$ cat config.mk
export PLATFORM = asap7
export DESIGN_NAME = udp_dff_reg
export DESIGN_NICKNAME = d
export VERILOG_FILES = /design/src/rtl/udp_dff_reg.sv
export SDC_FILE = /design/constraint.sdc
export NUM_CORES = 1
export LEC_CHECK = 0
export BUFFER_PORTS_ARGS = -buffer_cell BUFx2_ASAP7_75t_R
export CORE_MARGIN = 1.5
export CORE_UTILIZATION = 35
export CORNER = TC
export DETAILED_ROUTE_END_ITERATION = 10
export PLACE_DENSITY = 0.67
export SETUP_SLACK_MARGIN = 50.0
export SYNTH_ARGS = -nofsm -noshare
export SYNTH_HDL_FRONTEND = slang
export SYNTH_SLANG_ARGS = --single-unit
$ cat constraint.sdc
# times in ps, capacitances in fF
create_clock -name clk -period 256 [get_ports clk]
set_clock_uncertainty 5 [all_clocks]
set_input_delay 0 -clock clk [delete_from_list [all_inputs] [get_ports clk]]
set_output_delay 0 -clock clk [all_outputs]
set_load 5 [all_outputs]
$ cat src/rtl/udp_dff_reg.sv
// WIDTH-bit edge-triggered D register with enable, write mask and change tracking.
// Optional `UDP_DFF_XHOLD_EN: X/Z data bits hold q and raise x_seen (simulation only).
module udp_dff_reg #(
    parameter int               WIDTH     = 1,
    parameter logic [WIDTH-1:0] RESET_VAL = '0,
    parameter int               CNT_W     = 8
) (
    input  logic             clk,
    input  logic             rst_n,
    input  logic             en,
    input  logic [WIDTH-1:0] wmask,
    input  logic [WIDTH-1:0] d,
    output logic [WIDTH-1:0] q,
    output logic             q_changed,
`ifdef UDP_DFF_XHOLD_EN
    output logic             x_seen,
`endif
    output logic [CNT_W-1:0] chg_cnt
);

    localparam logic [CNT_W-1:0] CNT_MAX = '1;

    logic [WIDTH-1:0] q_q, q_d;
    logic [WIDTH-1:0] wr;
    logic             chg_q, chg_d;
    logic [CNT_W-1:0] cnt_q, cnt_d;

`ifdef UDP_DFF_XHOLD_EN
    logic [WIDTH-1:0] dx;
    logic             xs_q, xs_d;

    always_comb begin
        dx = '0;
        for (int i = 0; i < WIDTH; i++) begin
            dx[i] = $isunknown(d[i]);
        end
    end

    assign wr   = en ? (wmask & ~dx) : '0;
    assign xs_d = en & (|(wmask & dx));
`else
    assign wr = en ? wmask : '0;
`endif

    assign q_d   = (q_q & ~wr) | (d & wr);
    assign chg_d = (q_d != q_q);

    always_comb begin
        cnt_d = cnt_q;
        if (chg_d && cnt_q != CNT_MAX) begin
            cnt_d = cnt_q + CNT_W'(1);
        end
    end

    // Reset wins over en and drops the capture pending in the same cycle.
    always_ff @(posedge clk) begin
        if (!rst_n) begin
            q_q   <= RESET_VAL;
            chg_q <= 1'b0;
            cnt_q <= '0;
        end else begin
            q_q   <= q_d;
            chg_q <= chg_d;
            cnt_q <= cnt_d;
        end
    end

`ifdef UDP_DFF_XHOLD_EN
    always_ff @(posedge clk) begin
        if (!rst_n) begin
            xs_q <= 1'b0;
        end else begin
            xs_q <= xs_d;
        end
    end

    assign x_seen = xs_q;
`endif

    assign q         = q_q;
    assign q_changed = chg_q;
    assign chg_cnt   = cnt_q;

endmodule

==> results of run 1 <==
==> worst max-delay path, stage by stage (launching register included) <==
cell	delay [ps]
DFFHQNx1	66
OR4x1	41
OA211x2	41
AO21x1	24
OA211x2	34
==> sequential cells by signal, summed over array words and instances, names as in the netlist <==
name / flops
q_changed: 1
q: 1
chg_cnt: 8
==> through the flow <==
stage | utilization (%) | hold slack [ps] | area [um^2]
detailed placement | 48.34 | 27.97 | 9.360
CTS | 53.69 | 1.613 | 10.40
floorplan | - | -3.148 | 7.203
finish | 53.69 | 2.001 | 10.40
global route | 53.69 | 1.787 | 10.40
global placement | 48.34 | 28.19 | 9.360
==> layout by cell type, fill, tap and decap left out, drive strengths merged <==
cell type,synthesis,routed
OAI21,3,3
OR4,3,3
AND5,1,1
XOR2,1,1
AOI211,1,1
NOR2,2,2
DFFHQN,10,10
OA211,5,5
INV,12,12
AND3,3,3
AOI21,1,1
AO21,2,2
BUF,1,31
NAND2,4,4
AND2,2,2
OR3,4,4
XNOR2,2,2
==> how the worst max path moves through the flow <==
stage                     cells past startpoint          to  slack [ps]        from
after CTS                                     4  chg_cnt[2]          38  chg_cnt[7]
final                                         4  chg_cnt[2]          39  chg_cnt[7]
after floorplan                               5  chg_cnt[0]          24  chg_cnt[0]
after global placement                        4  chg_cnt[0]          29  chg_cnt[1]
after detailed placement                      4  chg_cnt[0]          27  chg_cnt[1]
after global routing                          4  chg_cnt[2]          32  chg_cnt[2]
==> repair_timing <==
| action | in CTS | in global routing |
|---|---|---|
| setup buffers | 6 | 0 |
| hold buffers | 4 | 0 |
| hold endpoints to repair | 7 | 0 |
| setup endpoints to repair | 8 | 8 |
| pin swaps | 7 | 4 |
==> where the power goes <==
part	internal, mW	leakage (nW)	total, mW	switching, mW
Combinational	0.00742	7.60	0.0147	0.00724
Sequential	0.0476	2.20	0.0481	0.000499
Clock	0.0121	0.205	0.0267	0.0146
Total	0.0670	10.0	0.0894	0.0224
==> layout make-up <==
class                           instances  area, um^2  area share, %
Clock buffer                            3      0.2187          2.104
Sequential cell                        10       2.916          28.05
Timing Repair Buffer                   28       2.187          21.04
Multi-Input combinational cell         34       3.616          34.78
Inverter                               12      0.5249          5.049
Tap cell                               32      0.9331          8.976
==> kinds of logic after synthesis <==
kind of cell	count (synthesis)
compound gates	12
buf+inv	13
simple gates	19
xor+xnor	3
flops	10
==> layer usage <==
| layer | vias to the layer above | track usage (%) | share of wire, % |
|---|---|---|---|
| M5 | 0 | 1.168 | 3.6 |
| M6 | 0 | 0 | 0 |
| M3 | 36 | 5.876 | 44 |
| M4 | 8 | 2.297 | 9.5 |
| M7 | - | 0 | 0 |
| M2 | 291 | 6.415 | 42 |
| M1 | 252 | - | - |
==> run metrics, run 1 <==
status=complete, no violations; area share of the largest cell type after synthesis=between 40 and 50%; largest family of logic cells by synthesized area=simple AND/OR/NAND/NOR gates; First-pass DRT Iterations=3; Synth Net Count=62; Filler cells=111; Nets=94; simple-gate share of the synthesized area=between 20% and 30%; Core Region=19.36 um^2; Max-slew headroom=86.27%; wl on M2=between 50 and 60 um; WL M4=roughly 13 um; HPWL Detailed=108.4 um; TritonCTS buffer count=3; setup slack after layout=39.04 ps; Mean Syn Cell Area=0.1264 um^2; gr ovfl total=0; hold-critical path depth=3; Critical R2R Capture=chg_cnt[2]; initial DRC count=12; Compound-Gate Fraction of Synth Area=a little under 20%; critical path required time=285 ps; TritonCTS clock tree=built; clock root cell=BUFx2; number of global-route vias before repair=589; die footprint=56.79 um^2; Peak VDD IR=2.361 mV; Starting Density=37.20%; Max-Cap Viols=0; TritonCTS sink count=10; Critical Path Fanout Max=6; register area share after synthesis=40.49%; crit start category=flop; # diodes=0; minimum clock period=around 220 ps; synthesis-to-layout area growth=44.32%; worst hold path class=primary input to flop; DIE WIDTH=between 7 and 8 um; HP Start=rst_n; Die Height=7.536 um; Vias/cell=between 4 and 5; ys async rst share=0%; post_cts resized=0; Top-Level Pins=15; synth unique cells=17; sum of negative setup slack=0 ps; Worst R2R Start=chg_cnt[7]; RSZ-0062 raised after global routing=true; clock buffer depth=2; critical path data arrival time=246 ps; Fin. Hold Viols=0; Total Power=89.42 uW; Port Buffers=14; Layout Cells excl Fill=119; post-synthesis register bit count=10; Tightest Pin Transition=~44 ps; Post-synth top flop=DFFHQNx1; first-pass GRT wire length=237 um; top-count cell post-synth=INVx1; post-route ant nets=0; DR vias=587; Max H-tree Level=1; Synth Instances=57; site row count=16; final setup fails=0; post-synthesis adder-cell area fraction=0%; Setup crit end kind=flop; share of cells above drive strength 1=47.13%; All-Layer GR Usage=under 10%; top cell type by total area after synthesis=DFFHQNx1; yosys warns=1; xor/xnor cell area share of the yosys netlist=6.680%; final WL=between 100 and 150 um; Post-route DRC=0; Worst Path Class, Setup=flop to flop; Slew Limit Fails=0; GP Congestion=0.4775; reg2reg setup slack=39 ps; f_max=4609 MHz; Register-to-Register Path Depth=4; DP Cell Count=106; clock latency on the worst-skew pair=about 39 ps; P_leak=10.01 nW; top post-synthesis cells by count=INVx1, DFFHQNx1, OA211x2, NAND2x1, OR3x1; wire per inst=1.151 um; Setup WS pre-CTS=27.34 ps; Hold Path End=chg_cnt[1]; Syn Std Cell Area=7.203 um^2; WL M3=about 60 um; top post-synthesis cells by area=DFFHQNx1, OA211x2, INVx1; P per Cell Area=8601 nW/um^2; largest net degree at the start of global routing=10; period utilization=a little over four fifths; Worst-path clk slew=18 ps
(Power assumes the default switching activity.)
==> inputs of run 2 (changes only) <==
--- a/config.mk
+++ b/config.mk
@@ -10,7 +10,7 @@
 export CORE_UTILIZATION = 35
 export CORNER = TC
 export DETAILED_ROUTE_END_ITERATION = 10
-export PLACE_DENSITY = 0.67
+export PLACE_DENSITY = 0.69
 export SETUP_SLACK_MARGIN = 50.0
 export SYNTH_ARGS = -nofsm -noshare
 export SYNTH_HDL_FRONTEND = slang
==> constraint.sdc (replaced) <==
# times in ps, capacitances in fF
create_clock -name clk -period 181 [get_ports clk]
set_clock_uncertainty 5 [all_clocks]
set_input_delay 0 -clock clk [delete_from_list [all_inputs] [get_ports clk]]
set_output_delay 0 -clock clk [all_outputs]
set_load 5 [all_outputs]
==> run metrics, run 2 (synthesized netlist as in run 1, its figures left out) <==
DIE WIDTH=7.536 um (unchanged); First-pass DRT Iterations=2 (-1); crit start category=flop; number of global-route vias before repair=671 (+14%); Comb pwr share=19.5% (+3.1 points); share of cells above drive strength 1=64.36% (+17 points); GP Congestion=0.4894 (+2.5%); P_leak=15.60 nW (+56%); Post-DP Area=10.06 um^2 (+7.5%); status=finished with violations; Largest register FFs=8 (unchanged); fin util=65.36% (+12 points); Clock Power Share=34.7% (+4.9 points); sum of negative setup slack=-256.6 ps (-256.6 ps); Max-slew headroom=89.67% (+3.4 points); Slew Limit Fails=0 (unchanged); Critical Path Fanout Max=6 (unchanged); Max-Cap Viols=0 (unchanged); first-pass GRT wire length=269 um (+14%); Flop pwr share=45.8% (-8.0 points); Nets=107 (+14%); Worst R2R Start=chg_cnt[3]; initial DRC count=5 (-7); Int Power=110.4 uW (+65%); crit path launch=chg_cnt[3]; clock root cell=BUFx2; Tightest Pin Transition=33.04 ps (-10.89 ps); final WL=161 um (+18%); WL M4=18 um (+38%); Setup crit end kind=flop; synthesis-to-layout area growth=75.70%; TritonCTS clock tree=built; final setup fails=8 (+8); Starting Density=37.20% (unchanged); HPWL Detailed=118.3 um (+9.1%); Psw=37.39 uW (+67%); RSZ-0062 raised after global routing=true; wl on M2=63 um (+11%); clock buffer depth=2 (unchanged); largest net degree at the start of global routing=10 (unchanged); Peak VDD IR=3.771 mV (+60%); Vias/cell=4.827 (-2.1%); worst hold path class=primary input to flop; WL M3=73 um (+22%); critical path required time=214 ps (-71 ps); period utilization=121.7% (+37 points); sw frac=25.29% (+0.28 points); minimum clock period=220.3 ps (+3.377 ps); fin area=12.66 um^2 (+22%); failing checks=negative setup slack; Post-route DRC=0 (unchanged); critical path data arrival time=253 ps (+7 ps); All-Layer GR Usage=3.684% (+0.48 points); gr ovfl total=0 (unchanged); Worst-path clk slew=21 ps (+3 ps); post-route ant nets=0 (unchanged); DR vias=642 (+9.4%); TritonCTS sink count=10 (unchanged); most frequent cells in the layout=BUFx3, BUFx2, BUFx6f; P per Cell Area=11,680 nW/um^2 (+36%); Core Region=19.36 um^2 (unchanged); HP Start=d; setup slack after layout=-39.34 ps (-78.38 ps); Max H-tree Level=1 (unchanged); TritonCTS buffer count=3 (unchanged); # diodes=0 (unchanged); commonest non-fill, non-tap cell in the layout=BUFx3; f_max=4538 MHz (-1.5%); Worst Path Class, Setup=flop to flop; Fin. Hold Viols=0 (unchanged); Die Height=7.536 um (unchanged); Port Buffers=14 (unchanged); Top-Level Pins=15 (unchanged); die footprint=56.79 um^2 (unchanged); wire per inst=1.211 um (+5.1%); site row count=16 (unchanged); clock latency on the worst-skew pair=40 ps (+2 ps)
## run 2: worst max-delay path: stages, from the launching register on
cell,delay [ps]
DFFHQNx1,56
OR4x1,50
OA211x2,47
AO21x1,25
OA211x2,35
## run 2: worst paths after layout
check               endpoint  slack (ps)  cells after the start
setup reg to reg  chg_cnt[2]         -39                      4
hold reg to reg   chg_cnt[4]          74                      2
setup / recovery  chg_cnt[2]         -39                      4
hold / removal             q           7                      3
## run 2: cell type report
type	instances	area (um^2)
inverters	12	0.7144
fillers	104	6.707
flip-flops and latches	10	2.916
repair buffers	41	4.141
well taps	32	0.9331
multi-input cells	34	3.616
clock buffers	4	0.3353
## run 2: per-stage QoR
step                      hold WS (ps)  setup WS [ps]  power [mW]  std cells
final                            6.868         -39.34      0.1478        133
after global routing             5.877         -44.06      0.1513        133
after CTS                        6.515         -36.91      0.1467        132
after detailed placement         29.18         -39.82     0.09145        114
after global placement           30.02         -36.37     0.09140        114
after floorplan                 -2.444         -51.44     0.08366         57
## run 2: repair_timing
item	in CTS	in global routing
endpoints found under the hold margin	7	0
setup buffers	8	1
setup endpoints to repair	20	20
gates cloned	0	0
resized for setup	44	1
pin swaps	9	1
hold buffers	6	0
## run 2: power groups by stage
stage	Clock, mW	Combinational (mW)	Sequential [mW]
finish	0.0512	0.0288	0.0678
global route	0.0538	0.0298	0.0677
CTS	0.0510	0.0278	0.0678
detailed placement	0	0.0211	0.0704
global placement	0	0.0210	0.0704
floorplan	0	0.0125	0.0711
## run 2: routing by layer
layer	GRT usage [%]	vias to the layer above	part of all wire (%)
M7	0	-	0
M6	0	0	0
M2	7.431	319	39
M3	6.964	33	45
M1	-	279	-
M5	1.752	0	4.3
M4	1.938	11	11
==> inputs of run 3 (changes only) <==
--- a/config.mk
+++ b/config.mk
@@ -12,6 +12,7 @@
 export DETAILED_ROUTE_END_ITERATION = 10
 export PLACE_DENSITY = 0.69
 export SETUP_SLACK_MARGIN = 50.0
+export SKIP_CTS_REPAIR_TIMING = 1
 export SYNTH_ARGS = -nofsm -noshare
 export SYNTH_HDL_FRONTEND = slang
 export SYNTH_SLANG_ARGS = --single-unit
==> run metrics, run 3 (synthesized netlist as in run 1, its figures left out) <==
status=finished with violations; failing checks=negative hold slack, negative setup slack; reg2reg setup slack=-40 ps (about the same); synthesis-to-layout area growth=74.48%; Critical Path Fanout Max=4 (-2); setup slack after layout=-39.91 ps (-0.5705 ps); fin util=64.91% (-0.45 points); TritonCTS sink count=10 (unchanged); f_max=4527 MHz (-0.26%); Post-DP Area=10.06 um^2 (unchanged); die footprint=56.79 um^2 (unchanged); largest net degree at the start of global routing=10 (unchanged); TritonCTS clock tree=built; GP Congestion=0.4894 (unchanged); P_leak=15.44 nW (-1.0%); Layout Cells excl Fill=130 (-2.3%); Worst Path Class, Setup=flop to flop; Port Buffers=14 (unchanged); Max-Cap Viols=0 (unchanged); Die Height=7.536 um (unchanged); First-pass DRT Iterations=2 (unchanged); # diodes=0 (unchanged); Top-Level Pins=15 (unchanged); clock root cell=BUFx2; Slew Limit Fails=0 (unchanged); area of the multi-input gates=3.791 um^2 (+4.8%); commonest non-fill, non-tap cell in the layout=BUFx3; Starting Density=37.20% (unchanged); number of global-route vias before repair=573 (-15%); fin area=12.57 um^2 (-0.69%); critical path data arrival time=252 ps (-2 ps); site row count=16 (unchanged); Fin. Hold Viols=1 (+1); final WL=153 um (-5.0%); Hold WS=-0.01084 ps (-6.879 ps); post-route ant nets=0 (unchanged); Nets=104 (-2.8%); clock buffer depth=2 (unchanged); clock latency on the worst-skew pair=40 ps (about the same); HPWL Detailed=118.3 um (unchanged); Largest register FFs=8 (unchanged); initial DRC count=13 (+8); Worst-path clk slew=22 ps (about the same); sequential cell area=2.916 um^2 (unchanged); Setup crit end kind=flop; share of cells above drive strength 1=63.27% (-1.1 points); gr ovfl total=0 (unchanged); Max H-tree Level=1 (unchanged); P per Cell Area=11,500 nW/um^2 (-1.6%); Core Region=19.36 um^2 (unchanged); DR vias=619 (-3.6%); Vias/cell=4.762 (-1.4%); most frequent cells in the layout=BUFx3, BUFx2, BUFx6f; TritonCTS buffer count=3 (unchanged); Peak VDD IR=3.784 mV (+0.36%); crit start category=flop; first-pass GRT wire length=234 um (-13%); period utilization=122.1% (+0.32 points); DP Cell Count=114 (unchanged); All-Layer GR Usage=3.213% (-0.47 points); Post-route DRC=0 (unchanged); Tightest Pin Transition=34.74 ps (+1.696 ps); RSZ-0062 raised after global routing=true; Filler cells=105 (+0.96%); DIE WIDTH=7.536 um (unchanged); final setup fails=8 (unchanged); worst hold path class=primary input to flop; wire per inst=1.177 um (-2.8%); Max-slew headroom=89.14% (-0.53 points); critical path required time=212 ps (-2 ps); minimum clock period=220.9 ps (+0.5705 ps)
-- run 3: layer usage --
layer	routed length [um]	GRT usage [%]	vias to the layer above
M7	0	0	-
M2	64	6.990	305
M4	16	1.938	10
M3	64	5.223	31
M1	-	-	273
M6	0	0	0
M5	7	1.825	0
-- run 3: layout make-up --
class / instances / share of cell area, %
Timing Repair Buffer: 38 / 30.51
Multi-Input combinational cell: 34 / 30.16
Tap cell: 32 / 7.425
Clock buffer: 4 / 2.668
Sequential cell: 10 / 23.20
Inverter: 12 / 6.032
-- run 3: path summary, 6_finish.rpt --
path | start | end | cells after the start
setup reg to reg | chg_cnt[3] | chg_cnt[6] | 4
hold / removal | rst_n | q_changed | 3
setup / recovery | chg_cnt[3] | chg_cnt[6] | 4
hold reg to reg | chg_cnt[4] | chg_cnt[4] | 2
-- run 3: power breakdown --
group | switching [mW] | leakage [nW] | internal [mW] | total, mW
sequential | 0.000785 | 2.20 | 0.0670 | 0.0678
combinational | 0.0115 | 12.9 | 0.0138 | 0.0253
clock | 0.0244 | 0.341 | 0.0270 | 0.0514
-- run 3: per-stage QoR --
| step | total power, mW | setup TNS, ps | setup WS [ps] | hold slack (ps) |
|---|---|---|---|---|
| floorplan | 0.08366 | -346.4 | -51.44 | -2.444 |
| global placement | 0.09140 | -255.5 | -36.37 | 30.02 |
| detailed placement | 0.09145 | -278.3 | -39.82 | 29.18 |
| CTS | 0.1399 | -276.2 | -42.66 | -17.29 |
| global route | 0.1479 | -309.3 | -45.74 | -0.3705 |
| finish | 0.1445 | -262.1 | -39.91 | -0.01084 |
-- run 3: worst max-delay path: stages, from the launching register on --
cell,delay (ps)
DFFHQNx1,57
OR4x1,49
OR3x1,37
OR3x1,35
OA211x2,33
